===== config.mk =====
export PLATFORM = asap7
export DESIGN_NAME = instruction_sequencer
export DESIGN_NICKNAME = d
export VERILOG_FILES = /design/src/rtl/instruction_sequencer.sv
export SDC_FILE = /design/constraint.sdc
export NUM_CORES = 1
export LEC_CHECK = 0
export ABC_AREA = 1
export BUFFER_PORTS_ARGS = -buffer_cell BUFx2_ASAP7_75t_R
export CAP_MARGIN = 0
export CORE_AREA = 1 1 11.3 11.5
export CORNER = BC
export CTS_BUF_LIST = BUFx8_ASAP7_75t_R
export CTS_CLUSTER_DIAMETER = 10
export DETAILED_ROUTE_END_ITERATION = 6
export DIE_AREA = 0 0 12.3 12.5
export PLACE_DENSITY_LB_ADDON = 0.1
export SYNTH_ARGS = -nofsm -noshare
export SYNTH_HDL_FRONTEND = slang
export SYNTH_SLANG_ARGS = --single-unit

===== constraint.sdc =====
# times in ps, capacitances in fF
create_clock -name clk -period 215 [get_ports clk]
set_input_delay 43 -clock clk [delete_from_list [all_inputs] [get_ports clk]]
set_output_delay 43 -clock clk [all_outputs]
set_load 2 [all_outputs]

===== src/rtl/instruction_sequencer.sv =====
// Fetch/decode/execute sequencer: owns the PC and instruction register, handshakes with
// instruction and data memory, and emits a one-cycle commit strobe per retired instruction.
module instruction_sequencer #(
  parameter int unsigned          PC_WIDTH    = 16,
  parameter logic [PC_WIDTH-1:0]  RESET_PC    = '0,
  parameter int unsigned          MEM_TIMEOUT = 15
) (
  input  logic                clk,
  input  logic                rst,
  input  logic                run,
  output logic [PC_WIDTH-1:0] imem_addr,
  output logic                imem_req,
  input  logic                imem_ready,
  input  logic [15:0]         imem_data,
  output logic [15:0]         instruction,
  input  logic                jump_valid,
  input  logic [PC_WIDTH-1:0] jump_target,
  output logic                mem_req,
  input  logic                mem_ack,
  output logic                commit,
  output logic [PC_WIDTH-1:0] pc,
  output logic [15:0]         retired,
  output logic [2:0]          state,
  output logic                halted,
  output logic                fault
);

  localparam int unsigned CNT_W = 8;
  localparam logic [CNT_W-1:0] TIMEOUT_C = CNT_W'(MEM_TIMEOUT);

  typedef enum logic [2:0] {
    S_IDLE   = 3'd0,
    S_FETCH  = 3'd1,
    S_DECODE = 3'd2,
    S_EXEC   = 3'd3,
    S_MEM    = 3'd4,
    S_COMMIT = 3'd5,
    S_FAULT  = 3'd6
  } state_e;

  state_e              state_q, state_d;
  logic [PC_WIDTH-1:0] pc_q;
  logic [15:0]         instr_q;
  logic [15:0]         retired_q;
  logic [CNT_W-1:0]    cnt_q;
  logic                imem_req_q, mem_req_q, commit_q, halted_q, fault_q;
  logic                is_mem_c;
  logic [CNT_W-1:0]    cnt_inc_c;

  assign is_mem_c  = (instr_q[15:12] == 4'h0) && instr_q[11];
  assign cnt_inc_c = cnt_q + CNT_W'(1);

  // Next-state selection; outputs below are registered from this value.
  always_comb begin
    state_d = state_q;
    case (state_q)
      S_IDLE:   if (run) state_d = S_FETCH;
      S_FETCH:  if (imem_ready) state_d = S_DECODE;
      S_DECODE: state_d = S_EXEC;
      S_EXEC:   state_d = is_mem_c ? S_MEM : S_COMMIT;
      S_MEM: begin
        if (mem_ack) begin
          state_d = S_COMMIT;
        end else if (cnt_inc_c == TIMEOUT_C) begin
          state_d = S_FAULT;
        end
      end
      S_COMMIT: state_d = run ? S_FETCH : S_IDLE;
      S_FAULT:  state_d = S_FAULT;
      default:  state_d = S_IDLE;
    endcase
  end

  always_ff @(posedge clk) begin
    if (rst) begin
      state_q    <= S_IDLE;
      pc_q       <= RESET_PC;
      instr_q    <= 16'h0000;
      retired_q  <= 16'h0000;
      cnt_q      <= '0;
      imem_req_q <= 1'b0;
      mem_req_q  <= 1'b0;
      commit_q   <= 1'b0;
      halted_q   <= 1'b1;
      fault_q    <= 1'b0;
    end else begin
      state_q    <= state_d;
      imem_req_q <= (state_d == S_FETCH);
      mem_req_q  <= (state_d == S_MEM);
      commit_q   <= (state_d == S_COMMIT);
      halted_q   <= (state_d == S_IDLE);
      fault_q    <= fault_q | (state_d == S_FAULT);

      if (state_q == S_FETCH && imem_ready) begin
        instr_q <= imem_data;
      end

      if (state_q == S_EXEC) begin
        cnt_q <= '0;
      end else if (state_q == S_MEM && !mem_ack) begin
        cnt_q <= cnt_inc_c;
      end

      // Retire: redirect or advance the PC, both wrapping modulo 2^PC_WIDTH.
      if (state_q == S_COMMIT) begin
        pc_q      <= jump_valid ? jump_target : pc_q + PC_WIDTH'(1);
        retired_q <= retired_q + 16'd1;
      end
    end
  end

  assign imem_addr   = pc_q;
  assign imem_req    = imem_req_q;
  assign instruction = instr_q;
  assign mem_req     = mem_req_q;
  assign commit      = commit_q;
  assign pc          = pc_q;
  assign retired     = retired_q;
  assign state       = 3'(state_q);
  assign halted      = halted_q;
  assign fault       = fault_q;

endmodule


===== asap7_excerpts/config.mk =====
# Excerpt of asap7/config.mk
# The design's config.mk overrides what is set with ?=.
export DONT_USE_CELLS          = *x1p*_ASAP7* *xp*_ASAP7*
export DONT_USE_CELLS          += SDF* ICG*
export IO_PLACER_H             ?= M4
export IO_PLACER_V             ?= M5
export MIN_ROUTING_LAYER       ?= M2
export MIN_CLK_ROUTING_LAYER   ?= M4
export MAX_ROUTING_LAYER       ?= M7

===== asap7_excerpts/tech.lef =====
# Excerpt of asap7/lef/asap7_tech_1x_201209.lef
LAYER M2
  TYPE ROUTING ;
  DIRECTION HORIZONTAL ;
  WIDTH 0.018 ;
  PITCH 0.045 0.036 ;
END M2
LAYER M3
  TYPE ROUTING ;
  DIRECTION VERTICAL ;
  PITCH 0.036 ;
  WIDTH 0.018 ;
END M3
LAYER M4
  TYPE ROUTING ;
  DIRECTION HORIZONTAL ;
  PITCH 0.048 ;
  WIDTH 0.024 ;
END M4
LAYER M5
  TYPE ROUTING ;
  DIRECTION VERTICAL ;
  PITCH 0.048 ;
  WIDTH 0.024 ;
END M5
LAYER M6
  TYPE ROUTING ;
  DIRECTION HORIZONTAL ;
  PITCH 0.064 ;
  WIDTH 0.032 ;
END M6
LAYER M7
  TYPE ROUTING ;
  DIRECTION VERTICAL ;
  PITCH 0.064 ;
  WIDTH 0.032 ;
  TYPE ROUTING ;
  DIRECTION VERTICAL ;
END M7
# Excerpt of asap7/lef/asap7sc7p5t_28_R_1x_220121a.lef
SITE asap7sc7p5t
  CLASS CORE ;
  SIZE 0.054 BY 0.270 ;
END asap7sc7p5t

===== asap7_excerpts/setRC.tcl =====
# Excerpt of asap7/setRC.tcl
# kohm/um and fF/um, for estimates until the routed wires are extracted.
set_layer_rc -layer M2 -resistance 4.62311E-02 -capacitance 1.84542E-01
set_layer_rc -layer M3 -resistance 3.63251E-02 -capacitance 1.53955E-01
set_layer_rc -layer M4 -resistance 2.03083E-02 -capacitance 1.89434E-01
set_layer_rc -layer M5 -resistance 1.93005E-02 -capacitance 1.71593E-01
set_layer_rc -layer M6 -resistance 1.18619E-02 -capacitance 1.76146E-01
set_layer_rc -layer M7 -resistance 1.25311E-02 -capacitance 1.47030E-01
set_wire_rc -signal -resistance 3.23151E-02 -capacitance 1.73323E-01
set_wire_rc -clock -resistance 5.13971E-02 -capacitance 1.44549E-01

===== asap7_excerpts/cells.lib =====
/* Parts of the Liberty data used for synthesis and timing (excerpt, values as in the source).
   Cells: for some kinds of gate, the type with the most total area after synthesis of run 1. It
   also covers part of the worst setup path after synthesis of run 1. Some of that path's arcs have
   their delay table, with only the index points near the path's slews and loads. The other tables
   are samples, cut to their first index points. All files have the units and conditions of the
   first. Everything else is left out. */
/* asap7/lib/NLDM/asap7sc7p5t_INVBUF_RVT_FF_nldm_220122.lib.gz */
library (asap7sc7p5t_INVBUF_RVT_FF_nldm_211120) {
  delay_model : table_lookup;
  capacitive_load_unit (1,ff);
  leakage_power_unit : "1pW";
  time_unit : "1ps";
  voltage_unit : "1V";
  nom_temperature : 0;
  nom_voltage : 0.77;
  operating_conditions (PVT_0P77V_0C) {
    process : 1;
    temperature : 0;
    voltage : 0.77;
  }
  lu_table_template (delay_template_7x7_x1) {
    variable_1 : input_net_transition;
    variable_2 : total_output_net_capacitance;
  }
  cell (BUFx6f_ASAP7_75t_R) {
    area : 0.1458;
    pin (Y) {
      direction : output;
      function : "A";
      timing () {
        related_pin : "A";
        timing_sense : positive_unate;
        timing_type : combinational;
        cell_rise (delay_template_7x7_x1) {
          index_1 ("5, 10, 20");
          index_2 ("5.76, 11.52, 23.04");
          values ( \
            "12.8783, 15.8158, 21.211", \
            "14.4453, 17.3573, 22.7503", \
            "17.0001, 19.9247, 25.3504" \
          );
        }
      }
    }
    pin (A) {
      direction : input;
      capacitance : 1.33316;
      rise_capacitance : 1.33316;
      fall_capacitance : 1.32962;
    }
  }
  cell (INVx1_ASAP7_75t_R) {
    area : 0.04374;
    leakage_power () {
      value : 32.6162;
    }
    pin (Y) {
      direction : output;
      function : "!A";
    }
    pin (A) {
      direction : input;
      capacitance : 0.683716;
      rise_capacitance : 0.683678;
      fall_capacitance : 0.683716;
    }
  }
  cell (INVx4_ASAP7_75t_R) {
    area : 0.08748;
    pin (Y) {
      direction : output;
      function : "!A";
      timing () {
        related_pin : "A";
        timing_sense : negative_unate;
        timing_type : combinational;
        cell_rise (delay_template_7x7_x1) {
          index_1 ("40, 80, 160");
          index_2 ("2.88, 5.76, 11.52");
          values ( \
            "11.0882, 15.041, 21.2557", \
            "14.8616, 20.26, 28.5078", \
            "20.4777, 27.5281, 38.6794" \
          );
        }
      }
    }
    pin (A) {
      direction : input;
      capacitance : 2.5933;
      rise_capacitance : 2.5933;
      fall_capacitance : 2.58961;
    }
  }
}
/* asap7/lib/NLDM/asap7sc7p5t_OA_RVT_FF_nldm_211120.lib.gz */
library (asap7sc7p5t_OA_RVT_FF_nldm_211120) {
  cell (OA21x2_ASAP7_75t_R) {
    area : 0.10206;
    leakage_power () {
      value : 118.393;
    }
    pin (Y) {
      direction : output;
      function : "(A1 * B) + (A2 * B)";
    }
    pin (A1) {
      direction : input;
      capacitance : 0.618357;
      rise_capacitance : 0.61012;
      fall_capacitance : 0.618357;
    }
    pin (A2) {
      direction : input;
      capacitance : 0.64849;
      rise_capacitance : 0.64849;
      fall_capacitance : 0.648421;
    }
    pin (B) {
      direction : input;
      capacitance : 0.636321;
      rise_capacitance : 0.636321;
      fall_capacitance : 0.629252;
    }
  }
}
/* asap7/lib/NLDM/asap7sc7p5t_SIMPLE_RVT_FF_nldm_211120.lib.gz */
library (asap7sc7p5t_SIMPLE_RVT_FF_nldm_250407) {
  lu_table_template (delay_template_7x7) {
    variable_1 : input_net_transition;
    variable_2 : total_output_net_capacitance;
  }
  cell (AND3x1_ASAP7_75t_R) {
    area : 0.08748;
    pin (Y) {
      direction : output;
      function : "(A * B * C)";
      timing () {
        related_pin : "B";
        timing_sense : positive_unate;
        timing_type : combinational;
        cell_rise (delay_template_7x7) {
          index_1 ("5, 10, 20, 40");
          index_2 ("0.72, 1.44");
          values ( \
            "16.7725, 19.377", \
            "17.7186, 20.3156", \
            "19.5793, 22.1907", \
            "22.2795, 24.9614" \
          );
        }
      }
    }
    pin (A) {
      direction : input;
      capacitance : 0.653322;
      rise_capacitance : 0.652422;
      fall_capacitance : 0.653322;
    }
    pin (B) {
      direction : input;
      capacitance : 0.612447;
      rise_capacitance : 0.612447;
      fall_capacitance : 0.601276;
    }
    pin (C) {
      direction : input;
      capacitance : 0.645417;
      rise_capacitance : 0.645417;
      fall_capacitance : 0.633478;
    }
  }
  cell (NAND2x1_ASAP7_75t_R) {
    area : 0.08748;
    cell_leakage_power : 73.0228;
    leakage_power () {
      value : 73.0228;
    }
    pin (Y) {
      direction : output;
      function : "(!A) + (!B)";
      timing () {
        related_pin : "B";
        timing_sense : negative_unate;
        timing_type : combinational;
        cell_rise (delay_template_7x7) {
          index_1 ("10, 20, 40");
          index_2 ("0.72, 1.44, 2.88");
          values ( \
            "7.80387, 9.91639, 13.8902", \
            "10.0462, 12.84, 17.2648", \
            "13.3297, 16.99, 22.7989" \
          );
        }
      }
    }
    pin (A) {
      direction : input;
      capacitance : 1.07898;
      rise_capacitance : 1.07898;
      fall_capacitance : 1.04531;
    }
    pin (B) {
      direction : input;
      capacitance : 1.08055;
      rise_capacitance : 1.07894;
      fall_capacitance : 1.08055;
    }
  }
  cell (NAND2x2_ASAP7_75t_R) {
    area : 0.1458;
    pin (Y) {
      direction : output;
      function : "(!A) + (!B)";
      timing () {
        related_pin : "B";
        timing_sense : negative_unate;
        timing_type : combinational;
        cell_fall (delay_template_7x7) {
          index_1 ("5, 10, 20");
          index_2 ("1.44, 2.88, 5.76, 11.52");
          values ( \
            "5.19586, 6.74077, 9.7204, 15.5943", \
            "6.33679, 8.18775, 11.2237, 17.1119", \
            "7.66387, 10.1078, 13.9841, 20.1783" \
          );
        }
      }
    }
    pin (A) {
      direction : input;
      capacitance : 2.09909;
      rise_capacitance : 2.09909;
      fall_capacitance : 2.03619;
    }
    pin (B) {
      direction : input;
      capacitance : 2.22176;
      rise_capacitance : 2.21795;
      fall_capacitance : 2.22176;
    }
  }
  cell (NOR2x1_ASAP7_75t_R) {
    area : 0.08748;
    cell_leakage_power : 45.8729;
    leakage_power () {
      value : 45.8729;
    }
    pin (Y) {
      direction : output;
      function : "(!A * !B)";
    }
    pin (A) {
      direction : input;
      capacitance : 1.08944;
      rise_capacitance : 1.05275;
      fall_capacitance : 1.08944;
    }
    pin (B) {
      direction : input;
      capacitance : 1.10419;
      rise_capacitance : 1.10419;
      fall_capacitance : 1.10223;
    }
  }
  cell (NOR2x2_ASAP7_75t_R) {
    area : 0.1458;
    pin (Y) {
      direction : output;
      function : "(!A * !B)";
      timing () {
        related_pin : "B";
        timing_sense : negative_unate;
        timing_type : combinational;
        cell_rise (delay_template_7x7) {
          index_1 ("10, 20");
          index_2 ("1.44, 2.88, 5.76");
          values ( \
            "7.48035, 9.57951, 13.4041", \
            "9.25752, 12.0381, 16.54" \
          );
        }
      }
    }
    pin (A) {
      direction : input;
      capacitance : 2.10831;
      rise_capacitance : 2.03878;
      fall_capacitance : 2.10831;
    }
    pin (B) {
      direction : input;
      capacitance : 2.22658;
      rise_capacitance : 2.22658;
      fall_capacitance : 2.22236;
    }
  }
}
/* asap7/lib/NLDM/asap7sc7p5t_SEQ_RVT_FF_nldm_220123.lib */
library (asap7sc7p5t_SEQ_RVT_FF_nldm_220123) {
  lu_table_template (delay_template_7x7) {
    variable_1 : input_net_transition;
    variable_2 : total_output_net_capacitance;
  }
  power_lut_template (passive_power_template_7x1) {
    variable_1 : input_transition_time;
  }
  cell (DFFHQNx1_ASAP7_75t_R) {
    area : 0.2916;
    leakage_power () {
      value : 150.698;
    }
    pin (QN) {
      direction : output;
      function : "IQN";
      timing () {
        related_pin : "CLK";
        timing_sense : non_unate;
        timing_type : rising_edge;
        cell_fall (delay_template_7x7) {
          index_1 ("5, 10");
          index_2 ("5.76, 11.52, 23.04");
          values ( \
            "50.4255, 65.2031, 92.4605", \
            "51.954, 66.7169, 93.9906" \
          );
        }
      }
    }
    pin (CLK) {
      direction : input;
      capacitance : 0.52201;
      rise_capacitance : 0.517449;
      fall_capacitance : 0.52201;
      internal_power () {
        when : "(!D * !QN)";
        fall_power (passive_power_template_7x1) {
          index_1 ("5, 10, 20");
          values ( \
            "0.729938, 0.724046, 0.718802" \
          );
        }
      }
    }
    pin (D) {
      direction : input;
      capacitance : 0.62135;
      rise_capacitance : 0.62135;
      fall_capacitance : 0.619256;
    }
    ff (IQN,IQNN) {
      clocked_on : "CLK";
      next_state : "!D";
    }
  }
}

Word level (Yosys, flattened, before mapping) --
Cells that the tools add are included.
Operators by class: add/sub/neg operators 3, reductions and logical operators 8, bitwise gates (word level) 1, equal/unequal tests 11, multiplexer cells 8
Operators by type and width (number):
- $add 16x1->16 const B | 2
- $pmux 3 s7 | 1
- $eq 3x3->1 const B | 6
- $mux 16 | 1
- $mux 3 | 4
- $add 8x1->8 const B | 1
- $eq 8x4->1 const B | 1
- $eq 3x1->1 const B | 2
- $eq 3x2->1 const B | 2
- $logic_not 3->1 | 2
- $logic_not 4->1 | 1
- $logic_and 1x1->1 | 3
- $mux 1 | 2
- $reduce_or 2->1 | 1
- $logic_not 1->1 | 1
- $or 1x1->1 | 1
Word-level totals: bits in registers 64

Longest topological paths before layout --
Gate-level depths: netlist of run 1.
depth in word-level cells 7, depth in mapped cells 10, gate-level depth less buffers 10

Least setup slack after synthesis of run 1 --
No wires, ideal clock.
path kind flip-flop to flip-flop, start point register state_q[0], in the netlist state[0], end point register retired_q[8], in the netlist retired[8], slack 2.8 ps, stages on the path, launching flop included 11, arrival 197.0 ps, setup time 15.2 ps, required time 199.8 ps, period minus slack after synthesis 212.2 ps, buffers on the path 1, cells stage by stage DFFHQNx1 INVx4 AND3x1 BUFx6f NAND2x2 NOR2x2 AND3x4 AND3x4 NAND2x2 NAND2x1 AND3x2
Between the ends: longest elaborated chain between the ends 1
Ends and longest elaborated chain:
- start, declared | line 41 | state_e state_q, state_d;
- start signal, assigned | line 87 | state_q <= state_d;
- $eq 3x3->1 | line 105 | if (state_q == S_COMMIT) begin
- end signal, assigned | line 107 | retired_q <= retired_q + 16'd1;
- end, declared | line 44 | logic [15:0] retired_q;
No other way between the ends. A chain may end at the register's enable or synchronous reset.

Worst setup path after layout of run 1 --
start point register pc_q[3], in the netlist imem_addr[3], end point register pc_q[14], in the netlist imem_addr[14]
Between the ends: longest elaborated chain between the ends 2
Ends and longest elaborated chain:
- start, declared | line 42 | logic [PC_WIDTH-1:0] pc_q;
- start signal, assigned | line 106 | pc_q <= jump_valid ? jump_target : pc_q + PC_WIDTH'(1);
- $add 16x1->16 | line 106
- $mux 16 | line 106
No other way between the ends.

The excerpt's cells in the synthesized netlist of run 1 --
Instances and area:
- DFFHQNx1 | number 64, total area 18.662 sq um
- OA21x2 | number 51, total area 5.205 sq um
- NAND2x1 | number 38, total area 3.324 sq um
- INVx1 | number 71, total area 3.106 sq um
- NOR2x1 | number 33, total area 2.887 sq um
- AND3x1 | number 14, total area 1.225 sq um
- NAND2x2 | number 3, total area 0.437 sq um
- NOR2x2 | number 3, total area 0.437 sq um
- BUFx6f | number 1, total area 0.146 sq um
- INVx4 | number 1, total area 0.087 sq um
- types not in the excerpt (21) | number 157, total area 16.475 sq um
- total | number 436, total area 51.992 sq um

Worst setup path after synthesis of run 1, arc by arc --
No wires, ideal clock.
Start of the path: path kind flip-flop to flip-flop, clock arrival at the launching flip-flop 0.0 ps
Arc by arc:
- DFFHQNx1 | pins CLK->QN, transitions rise->fall, input transition 0.0 ps, load capacitance 6.61 fF, arc delay 51.1 ps
- INVx4 | pins A->Y, transitions fall->rise, input transition 42.1 ps, load capacitance 3.72 fF, arc delay 12.5 ps
- AND3x1 | pins B->Y, transitions rise->rise, input transition 15.1 ps, load capacitance 1.33 fF, arc delay 20.9 ps
- BUFx6f | pins A->Y, transitions rise->rise, input transition 13.1 ps, load capacitance 6.41 fF, arc delay 15.6 ps
- NAND2x2 | pins B->Y, transitions rise->fall, input transition 9.9 ps, load capacitance 3.74 fF, arc delay 9.1 ps
- NOR2x2 | pins B->Y, transitions fall->rise, input transition 13.0 ps, load capacitance 2.33 fF, arc delay 9.4 ps
- AND3x4 | pins A->Y, transitions rise->rise, input transition 14.2 ps, load capacitance 3.40 fF, arc delay 22.0 ps
- AND3x4 | pins A->Y, transitions rise->rise, input transition 11.4 ps, load capacitance 3.32 fF, arc delay 21.1 ps
- NAND2x2 | pins B->Y, transitions rise->fall, input transition 11.4 ps, load capacitance 2.29 fF, arc delay 7.7 ps
- NAND2x1 | pins B->Y, transitions fall->rise, input transition 10.1 ps, load capacitance 0.65 fF, arc delay 7.6 ps
- AND3x2 | pins C->Y, transitions rise->rise, input transition 12.3 ps, load capacitance 0.62 fF, arc delay 20.2 ps
At the end point: arrival 197.0 ps, required time 199.8 ps, slack 2.8 ps

==> qor.yml, run 1 <==
reg2reg_slack_ps: 5
synth_warnings: 1
nNetsFinal: 586
gr-usage-all-layers_pct: 8.27
yosysTopAreaCellShare_pct: 35.9
drtPass1Iterations: 3
synthTopCellsByArea: "DFFHQNx1, OA21x2, NAND2x1, INVx1, NOR2x1"
drt-initial-drc-count: 84
p_leak_nw: 43.2
avgViaCountPerCell: 6.14
core_area_um2: 105
synthesis.nets: 474
fin_cells: 628
grt_pass1_vias: 3733
yosys.area.top_type: "DFFHQNx1"
wire_per_inst_um: 1.64
worst_clock_skew_ps: 2.50
drc: 0
critical_path.max_fanout: 4
clk_path_buf_depth: 2
crit-reg2reg-launch: "imem_addr[3]$_SDFFE_PP0P_"
dieWidth_um: 12.3
crit_required_ps: 244
synth_common_cells: "INVx1, DFFHQNx1, OA21x2"
reg2regPathDepth: 9
fin_crit_sh_pct: 97.6
startpoint_type: "register"
synth_seq_area_share_pct: 35.9
gp_congestion: 0.536
cts.reportedPaths.clkPinSlew_ps: 12
max_freq_mhz: 4760
syn2layout_area_growth_pct: 23.3
die_h_um: 12.5
r2r_end: "imem_addr[14]$_SDFFE_PP0P_"
cts_made_buffers: 9
fill_cells: 621
worst_setup_path_end_kind: "register"
worstHoldPathType: "input pin to register"
ys_ff_latch: 64
vias: 3858
place_inst: 607
grtUsagem4_pct: 4.01
synthArstFlopShare_pct: 0
status: "finished, final reports clean"
grt_pass1_wl_mm: 1.62
place_hpwl_um: 811
syn-cell-area_um2: 52.0
globalRoute.busiestLayer: "M2"
grt_use_m2_pct: 17.6
cts.sinks: 64
cellPowerDensity_nw_per_um2: 15400
period_needed_ps: 210
ir_drop_uv: 5950
routed_wl_mm: 1.03
diodes: 0
yosysMostFrequentCell: "INVx1"
min_to: "instruction[6]$_SDFFE_PP0P_"
gr-usage-m3_pct: 15.2
ys_types: 31
hold_start: "imem_data[6]"
drive_gt1_share_pct: 45.8
io-pin-count: 110
layout_setup_ws_ps: 5.12
port_buffers: 109
gr-total-overflow: 0
htreeDepth: 3
pre_cts_ws_ps: 4.75
hold_violations: 0
die-area_um2: 154
rows: 38
cp_data_arrival_time_ps: 239
root_buffer: "BUFx8"
tritoncts: "done"
multi_input_area_um2: 27.4
grt_max_degree: 18
regArea_um2: 18.7
ctsHoldBuffers: 0
start_util_pct: 49.4
antenna_left: 0
clk_latency_ps: 41
worstSetupPathType: "register to register"
syn_inst: 436
yosys_most_used_dff: "DFFHQNx1"
slew_violations: 0
worst-slew-pin-transition_ps: 68.1
setup_viol: 0
grt_setup_unrepaired: "true"
drv_cap: 0
holdPathStages: 2
syn_area_per_cell_um2: 0.119
maxSlewHeadroom_pct: 78.7
==> placed cells by master (no fill, tap or decap), drive strengths merged <==
cell      n
AOI21    19
OR5       1
NOR3      7
OAI21    16
XOR2      7
DFFHQN   64
BUF     144
AO21     22
NOR2     36
INV      83
NAND2    41
OR3       1
OA21     51
OR4       5
AOI221    2
AND2     17
AND3     17
NAND3     5
OA211    10
OR2       2
AND4      2
==> cell type report <==
cell class                 instances  share of cell area, %
multi-input combinational        261                   42.7
timing repair buffer             135                   16.1
clock buffer                       9                   2.46
tap                               76                   3.46
inverter                          77                   5.46
sequential                        64                   29.1
clock inverter                     6                  0.682
==> critical path, stage by stage, from the launching register on <==
cell,delay [ps]
DFFHQNx1,41
NOR2x1,19
NAND2x2,16
NOR3x1,14
NAND3x1,25
NOR2x2,18
NAND3x2,20
XOR2x2,27
OAI21x1,8
AOI21x1,9
==> worst max-delay path by stage <==
stage	from	to	slack, ps	depth (start not counted)
2_1_floorplan	state[0]$_SDFF_PP0_	retired[8]$_SDFFE_PP0P_	3	10
5_1_grt	imem_addr[3]$_SDFFE_PP0P_	imem_addr[14]$_SDFFE_PP0P_	-4	9
3_3_place_gp	imem_addr[2]$_SDFFE_PP0P_	imem_addr[14]$_SDFFE_PP0P_	9	9
4_1_cts	imem_addr[2]$_SDFFE_PP0P_	imem_addr[14]$_SDFFE_PP0P_	3	9
6_report	imem_addr[3]$_SDFFE_PP0P_	imem_addr[14]$_SDFFE_PP0P_	5	9
3_5_place_dp	imem_addr[2]$_SDFFE_PP0P_	imem_addr[14]$_SDFFE_PP0P_	5	9
==> kinds of logic after synthesis <==
kind of cell,Yosys count,share of synthesized area [%]
AOI/OAI and AO/OA,120,24.6
xor gates and xnor gates,7,2.16
buffers and inverters,111,11.7
DFF,64,35.9
and+or+nand+nor,134,25.6
==> repair_timing <==
action,in CTS,in global routing
endpoints found under the setup margin,0,1
setup buffers,0,6
endpoints found under the hold margin,0,0
resized for setup,0,1
==> routing by layer <==
metal | part of all wire (%) | wire length [um]
M2 | 39 | 402
M3 | 44 | 454
M4 | 12 | 120
M5 | 5.0 | 52
M6 | 0 | 0
M7 | 0 | 0
==> per-stage QoR <==
stage	hold slack (ps)	power, mW	cell area (um2)	util (%)	TNS (ps)
floorplan	44.7	0.575	52.0	-	0
global placement	47.0	0.618	61.4	58.3	0
detailed placement	47.4	0.618	61.4	58.3	0
CTS	16.1	0.993	63.4	60.2	0
finish	16.5	0.986	64.1	60.9	0
global route	14.3	1.01	64.1	60.9	-3.87
==> state kept, by name, summed over array words and instances (netlist names) <==
name,cells
imem_req,1
instruction,16
mem_req,1
imem_addr,16
state,3
cnt_q,8
fault,1
halted,1
retired,16
commit,1
==> report_power, final <==
part	switching (mW)	internal, mW	total (mW)
clock network	0.181	0.202	0.383
logic	0.0652	0.0608	0.126
registers	0.00571	0.472	0.478
total	0.252	0.734	0.986
No activity file was read; power rests on OpenSTA's default activity.
==> run 2, diff against run 1 <==
==> config.mk (replaced) <==
export PLATFORM = asap7
export DESIGN_NAME = instruction_sequencer
export DESIGN_NICKNAME = d
export VERILOG_FILES = /design/src/rtl/instruction_sequencer.sv
export SDC_FILE = /design/constraint.sdc
export NUM_CORES = 1
export LEC_CHECK = 0
export BUFFER_PORTS_ARGS = -buffer_cell BUFx2_ASAP7_75t_R
export CAP_MARGIN = 10
export CORE_AREA = 1 1 11 11.2
export CORNER = BC
export CTS_BUF_LIST = BUFx8_ASAP7_75t_R
export CTS_CLUSTER_DIAMETER = 10
export DETAILED_ROUTE_END_ITERATION = 6
export DIE_AREA = 0 0 12 12.2
export PLACE_DENSITY_LB_ADDON = 0.1
export REMOVE_ABC_BUFFERS = 1
export SYNTH_ARGS = -nofsm -noshare
export SYNTH_HDL_FRONTEND = slang
export SYNTH_SLANG_ARGS = --single-unit
==> run 2 against run 1 <==
  * Synthesized cell count decreased by 11%
  * Power is 0.51% lower
  * Global-route usage fell by 0.36 points
  * Sequential cell count is the same
  * First-iteration DRC count shrank 29%
  * Fmax increased by 6.8%
  * Largest power group unchanged
  * Cell count is 9.7% lower
  * Synthesized area down 9.3%
  * Sequential share of layout area up 2.8 points
  * Worst setup slack improved by 13 ps
  * Critical endpoint is now retired[7]$_SDFFE_PP0P_
==> qor.yml, run 2 <==
layout_setup_ws_ps: 18.4
diodes: 0
gp_congestion: 0.542
crit_required_ps: 251
gr-usage-all-layers_pct: 7.91
grt_setup_unrepaired: "false"
synthArstFlopShare_pct: 0
routed_wl_um: 942
dr_wl_m4_um: 104
drc: 0
avgViaCountPerCell: 6.37
finalCoreUtilization_pct: 58.8
critPathMaxStageDelay_ps: 41
antenna_left: 0
cts-resized-gates: 0
place_inst: 555
final_area_um2: 58.4
cellPowerDensity_nw_per_um2: 16800
start_util_pct: 47.5
clk_latency_ps: 39
wl_m2_um: 372
worst-slew-pin-transition_ps: 71.5
synth_seq_area_share_pct: 39.6
critPathTopFamily: "simple AND/OR/NAND/NOR gates"
cts.reportedPaths.clkPinSlew_ps: 10
synthTopCellsByArea: "DFFHQNx1, INVx1, NAND2x1, BUFx2, OA211x2"
maxSlewHeadroom_pct: 77.7
vias: 3610
syn-cell-area_um2: 47.1
die-area_um2: 146
postPlaceCellArea_um2: 56.5
ir_drop_uv: 4860
p_leak_nw: 38.0
tritoncts: "done"
synth_adder_area_share_pct: 0
drtPass1Iterations: 5
core_area_um2: 99.3
setup_viol: 0
worst_clock_skew_ps: 1.80
fin_worst_hold_slack_ps: 23.8
synth_common_cells: "INVx1, DFFHQNx1, BUFx2"
postCtsSetupBuffers: 0
setup_tns_ps: 0
crit_chain: "OR4x1 -> OR4x1 -> BUFx3 -> OR4x1 -> XNOR2x1 -> AND2x2"
final_common_cell: "BUFx2"
clk_path_buf_depth: 2
yosys.area.top_type: "DFFHQNx1"
drt-initial-drc-count: 60
root_buffer: "BUFx8"
critical_path.max_fanout: 7
cts_made_buffers: 9
hold_start: "imem_data[4]"
io-pin-count: 110
drv_cap: 0
worstSetupPathType: "register to register"
yosysTopAreaCellShare_pct: 39.6
syn_inst: 387
worst_setup_path_end_kind: "register"
synth_warnings: 1
worst_path_max_delay_cell: "OR4x1"
max_freq_mhz: 5090
cp.buffers_inverters: 1
cp_data_arrival_time_ps: 232
synth_xor_area_share_pct: 3.77
drive_gt1_share_pct: 41.8
layout_common_cells: "BUFx2, INVx1, DFFHQNx1, NAND2x1, OR3x1"
syn_area_per_cell_um2: 0.122
status: "finished, final reports clean"
gr-total-overflow: 0
ys_ff_latch: 64
nNetsFinal: 530
rows: 37
fin_crit_sh_pct: 91.4
route.m3.wl_um: 424
yosysMostFrequentCell: "INVx1"
synth_compound_area_share_pct: 19.2
ys_types: 30
cp-startpoint: "retired[1]$_SDFFE_PP0P_"
dieWidth_um: 12
grt_pass1_wl_mm: 1.52
path_common_cell: "OR4x1"
place_hpwl_um: 703
slew_violations: 0
syn2layout_area_growth_pct: 23.9
grt_max_degree: 45
hold_violations: 0
die_h_um: 12.2
synth_comb_area_leader: "simple AND/OR/NAND/NOR gates"
fin_cells: 567
cts.sinks: 64
period_needed_ps: 197
ctsHoldBuffers: 0
crit-reg2reg-launch: "retired[1]$_SDFFE_PP0P_"
startpoint_type: "register"
grt_pass1_vias: 3510
worstHoldPathType: "input pin to register"
yosys_most_used_dff: "DFFHQNx1"
synthSimpleGateAreaFrac_pct: 25.4
port_buffers: 109
wire_per_inst_um: 1.66
pre_cts_ws_ps: 13.4
htreeDepth: 3
power_mw: 0.981
[run 2: kinds of logic after synthesis]
family	after synthesis
and+or+nand+nor	130
xor gates and xnor gates	11
buffers and inverters	102
DFF	64
AOI/OAI and AO/OA	80
[run 2: cell type report]
cell class                      count  area (um2)
Multi-Input combinational cell    221        22.8
Clock buffer                       10        1.75
Fill cell                         574        40.9
Timing Repair Buffer              129        9.93
Sequential cell                    64        18.7
Inverter                           67        2.96
Clock inverter                      2       0.117
Tap cell                           74        2.16
[run 2: worst paths after layout]
| check | endpoint | slack, ps | cells after the start |
|---|---|---|---|
| min | instruction[4]$_SDFFE_PP0P_ | 24 | 2 |
| max | retired[7]$_SDFFE_PP0P_ | 18 | 6 |
| min reg2reg | retired[14]$_SDFFE_PP0P_ | 39 | 1 |
| max reg2reg | retired[7]$_SDFFE_PP0P_ | 18 | 6 |
[run 2: where the power goes]
| group | total [mW] | switching (mW) | leakage, nW | internal [mW] |
|---|---|---|---|---|
| sequential | 0.483 | 0.00971 | 10.5 | 0.474 |
| combinational | 0.130 | 0.0673 | 25.9 | 0.0625 |
| clock | 0.368 | 0.156 | 1.59 | 0.212 |
| total | 0.981 | 0.233 | 38.0 | 0.748 |
[run 2: routing by layer]
layer | up-vias | track usage [%] | share of wire, %
M7 | - | 0 | 0
M6 | 0 | 0 | 0
M5 | 0 | 3.43 | 4.2
M4 | 60 | 4.06 | 11
M3 | 217 | 14.8 | 45
M2 | 1845 | 16.7 | 39
M1 | 1488 | - | -
==> run 3, diff against run 2 <==
--- a/config.mk
+++ b/config.mk
@@ -9,7 +9,7 @@
 export CAP_MARGIN = 10
 export CORE_AREA = 1 1 11 11.2
 export CORNER = BC
-export CTS_BUF_LIST = BUFx8_ASAP7_75t_R
+export CTS_BUF_LIST = BUFx4_ASAP7_75t_R
 export CTS_CLUSTER_DIAMETER = 10
 export DETAILED_ROUTE_END_ITERATION = 6
 export DIE_AREA = 0 0 12 12.2
==> run 3 against run 2 <==
  * Non-clock buffer count stayed put
  * Critical endpoint is now retired[6]$_SDFFE_PP0P_
  * Critical path type unchanged
  * Worst setup slack improved by 0.63 ps
  * Worst hold slack worse by 6.8 ps
  * Clock power fell by 31%
  * Clock skew is 0.77 ps higher
  * Core utilization decreased by 0.78 points
  * Design area fell by 1.3%
==> qor.yml, run 3 (synthesis results as in run 2) <==
critPathMaxStageDelay_ps: 41
startpoint_type: "register"
reg2reg_slack_ps: 19
crit_chain: "OR4x1 -> OR4x1 -> BUFx3 -> OR3x1 -> XNOR2x2 -> AND2x2"
switching_share_pct: 26.2
ir_drop_uv: 4170
nNetsFinal: 530
setup_viol: 0
cts.reportedPaths.clkPinSlew_ps: 15
hold_start: "imem_data[6]"
cts-resized-gates: 0
htreeDepth: 3
critical_path.max_fanout: 7
antenna_left: 0
crit-reg2reg-launch: "retired[1]$_SDFFE_PP0P_"
power_frac_clock_pct: 29.3
drt-initial-drc-count: 71
drc: 0
dieWidth_um: 12
power_mw: 0.864
finalCoreUtilization_pct: 58.0
avgViaCountPerCell: 6.36
ctsHoldBuffers: 0
worstSetupPathType: "register to register"
min_to: "instruction[6]$_SDFFE_PP0P_"
diodes: 0
reg2regPathDepth: 6
drtPass1Iterations: 4
rows: 37
grt_setup_unrepaired: "false"
slew_violations: 0
routed_wl_um: 945
tritoncts: "done"
io-pin-count: 110
maxSlewHeadroom_pct: 78.5
layout_setup_ws_ps: 19.0
worst_clock_skew_ps: 2.57
gr-usage-all-layers_pct: 7.86
wire_per_inst_um: 1.67
clk_latency_ps: 45
cts.sinks: 64
port_buffers: 109
start_util_pct: 47.5
p_seq_share_pct: 55.7
worstHoldPathType: "input pin to register"
period_needed_ps: 196
pre_cts_ws_ps: 13.4
comb_power_share_pct: 15.0
max_freq_mhz: 5100
fin_crit_sh_pct: 91.1
grt_max_degree: 45
status: "finished, final reports clean"
drv_cap: 0
worst_setup_path_end_kind: "register"
postCtsSetupBuffers: 0
layout_common_cells: "BUFx2, INVx1, DFFHQNx1, NAND2x1, OR3x1"
path_common_cell: "OR4x1"
grt_pass1_wl_mm: 1.52
cellPowerDensity_nw_per_um2: 15000
final_common_cell: "BUFx2"
vias: 3608
core_area_um2: 99.3
gp_congestion: 0.542
p_int_mw: 0.638
die_h_um: 12.2
holdPathStages: 2
worst-slew-pin-transition_ps: 68.8
switchingPower_mw: 0.226
crit_required_ps: 253
r2r_end: "retired[6]$_SDFFE_PP0P_"
cts_made_buffers: 9
syn2layout_area_growth_pct: 22.2
place_hpwl_um: 703
p_leak_nw: 37.2
cp-startpoint: "retired[1]$_SDFFE_PP0P_"
grt_pass1_vias: 3514
critPathTopFamily: "simple AND/OR/NAND/NOR gates"
cp.buffers_inverters: 1
die-area_um2: 146
clk_path_buf_depth: 2
gr-total-overflow: 0
drive_gt1_share_pct: 41.8
setup_tns_ps: 0
worst_path_max_delay_cell: "OR4x1"
root_buffer: "BUFx4"
cp_data_arrival_time_ps: 234
fin_worst_hold_slack_ps: 16.9
hold_violations: 0
[run 3: routing by layer]
layer	track usage, %	up-vias	share of wire [%]	wire [um]
M7	0	-	0	0
M4	3.90	58	11	104
M6	0	0	0	0
M5	3.26	0	4.1	39
M1	-	1488	-	-
M2	16.7	1850	39	372
M3	14.9	212	45	428
[run 3: worst max-delay path by stage]
stage,end,cells after the start
finish,retired[6]$_SDFFE_PP0P_,6
global route,retired[6]$_SDFFE_PP0P_,6
CTS,retired[6]$_SDFFE_PP0P_,6
detailed placement,retired[6]$_SDFFE_PP0P_,6
global placement,retired[6]$_SDFFE_PP0P_,6
floorplan,imem_req$_SDFF_PP0_,5
[run 3: cell type report]
cell class                      count  area [um2]
Fill cell                         578        41.6
Inverter                           67        2.96
Tap cell                           74        2.16
Timing Repair Buffer              129        9.93
Multi-Input combinational cell    221        22.8
Sequential cell                    64        18.7
Clock buffer                        9       0.919
Clock inverter                      3       0.175
[run 3: power by group through the flow]
stage               clock network [mW]  logic, mW  registers [mW]
global placement                     0      0.129           0.496
floorplan                            0     0.0774           0.498
finish                           0.253      0.130           0.481
CTS                              0.259      0.130           0.481
detailed placement                   0      0.130           0.496
global route                     0.272      0.136           0.481
[run 3: metrics by stage]
stage | instances | area [um2]
6_report | 567 | 57.6
5_1_grt | 567 | 57.6
3_3_place_gp | 555 | 56.5
2_1_floorplan | 352 | 44.4
3_5_place_dp | 555 | 56.5
4_1_cts | 567 | 57.6
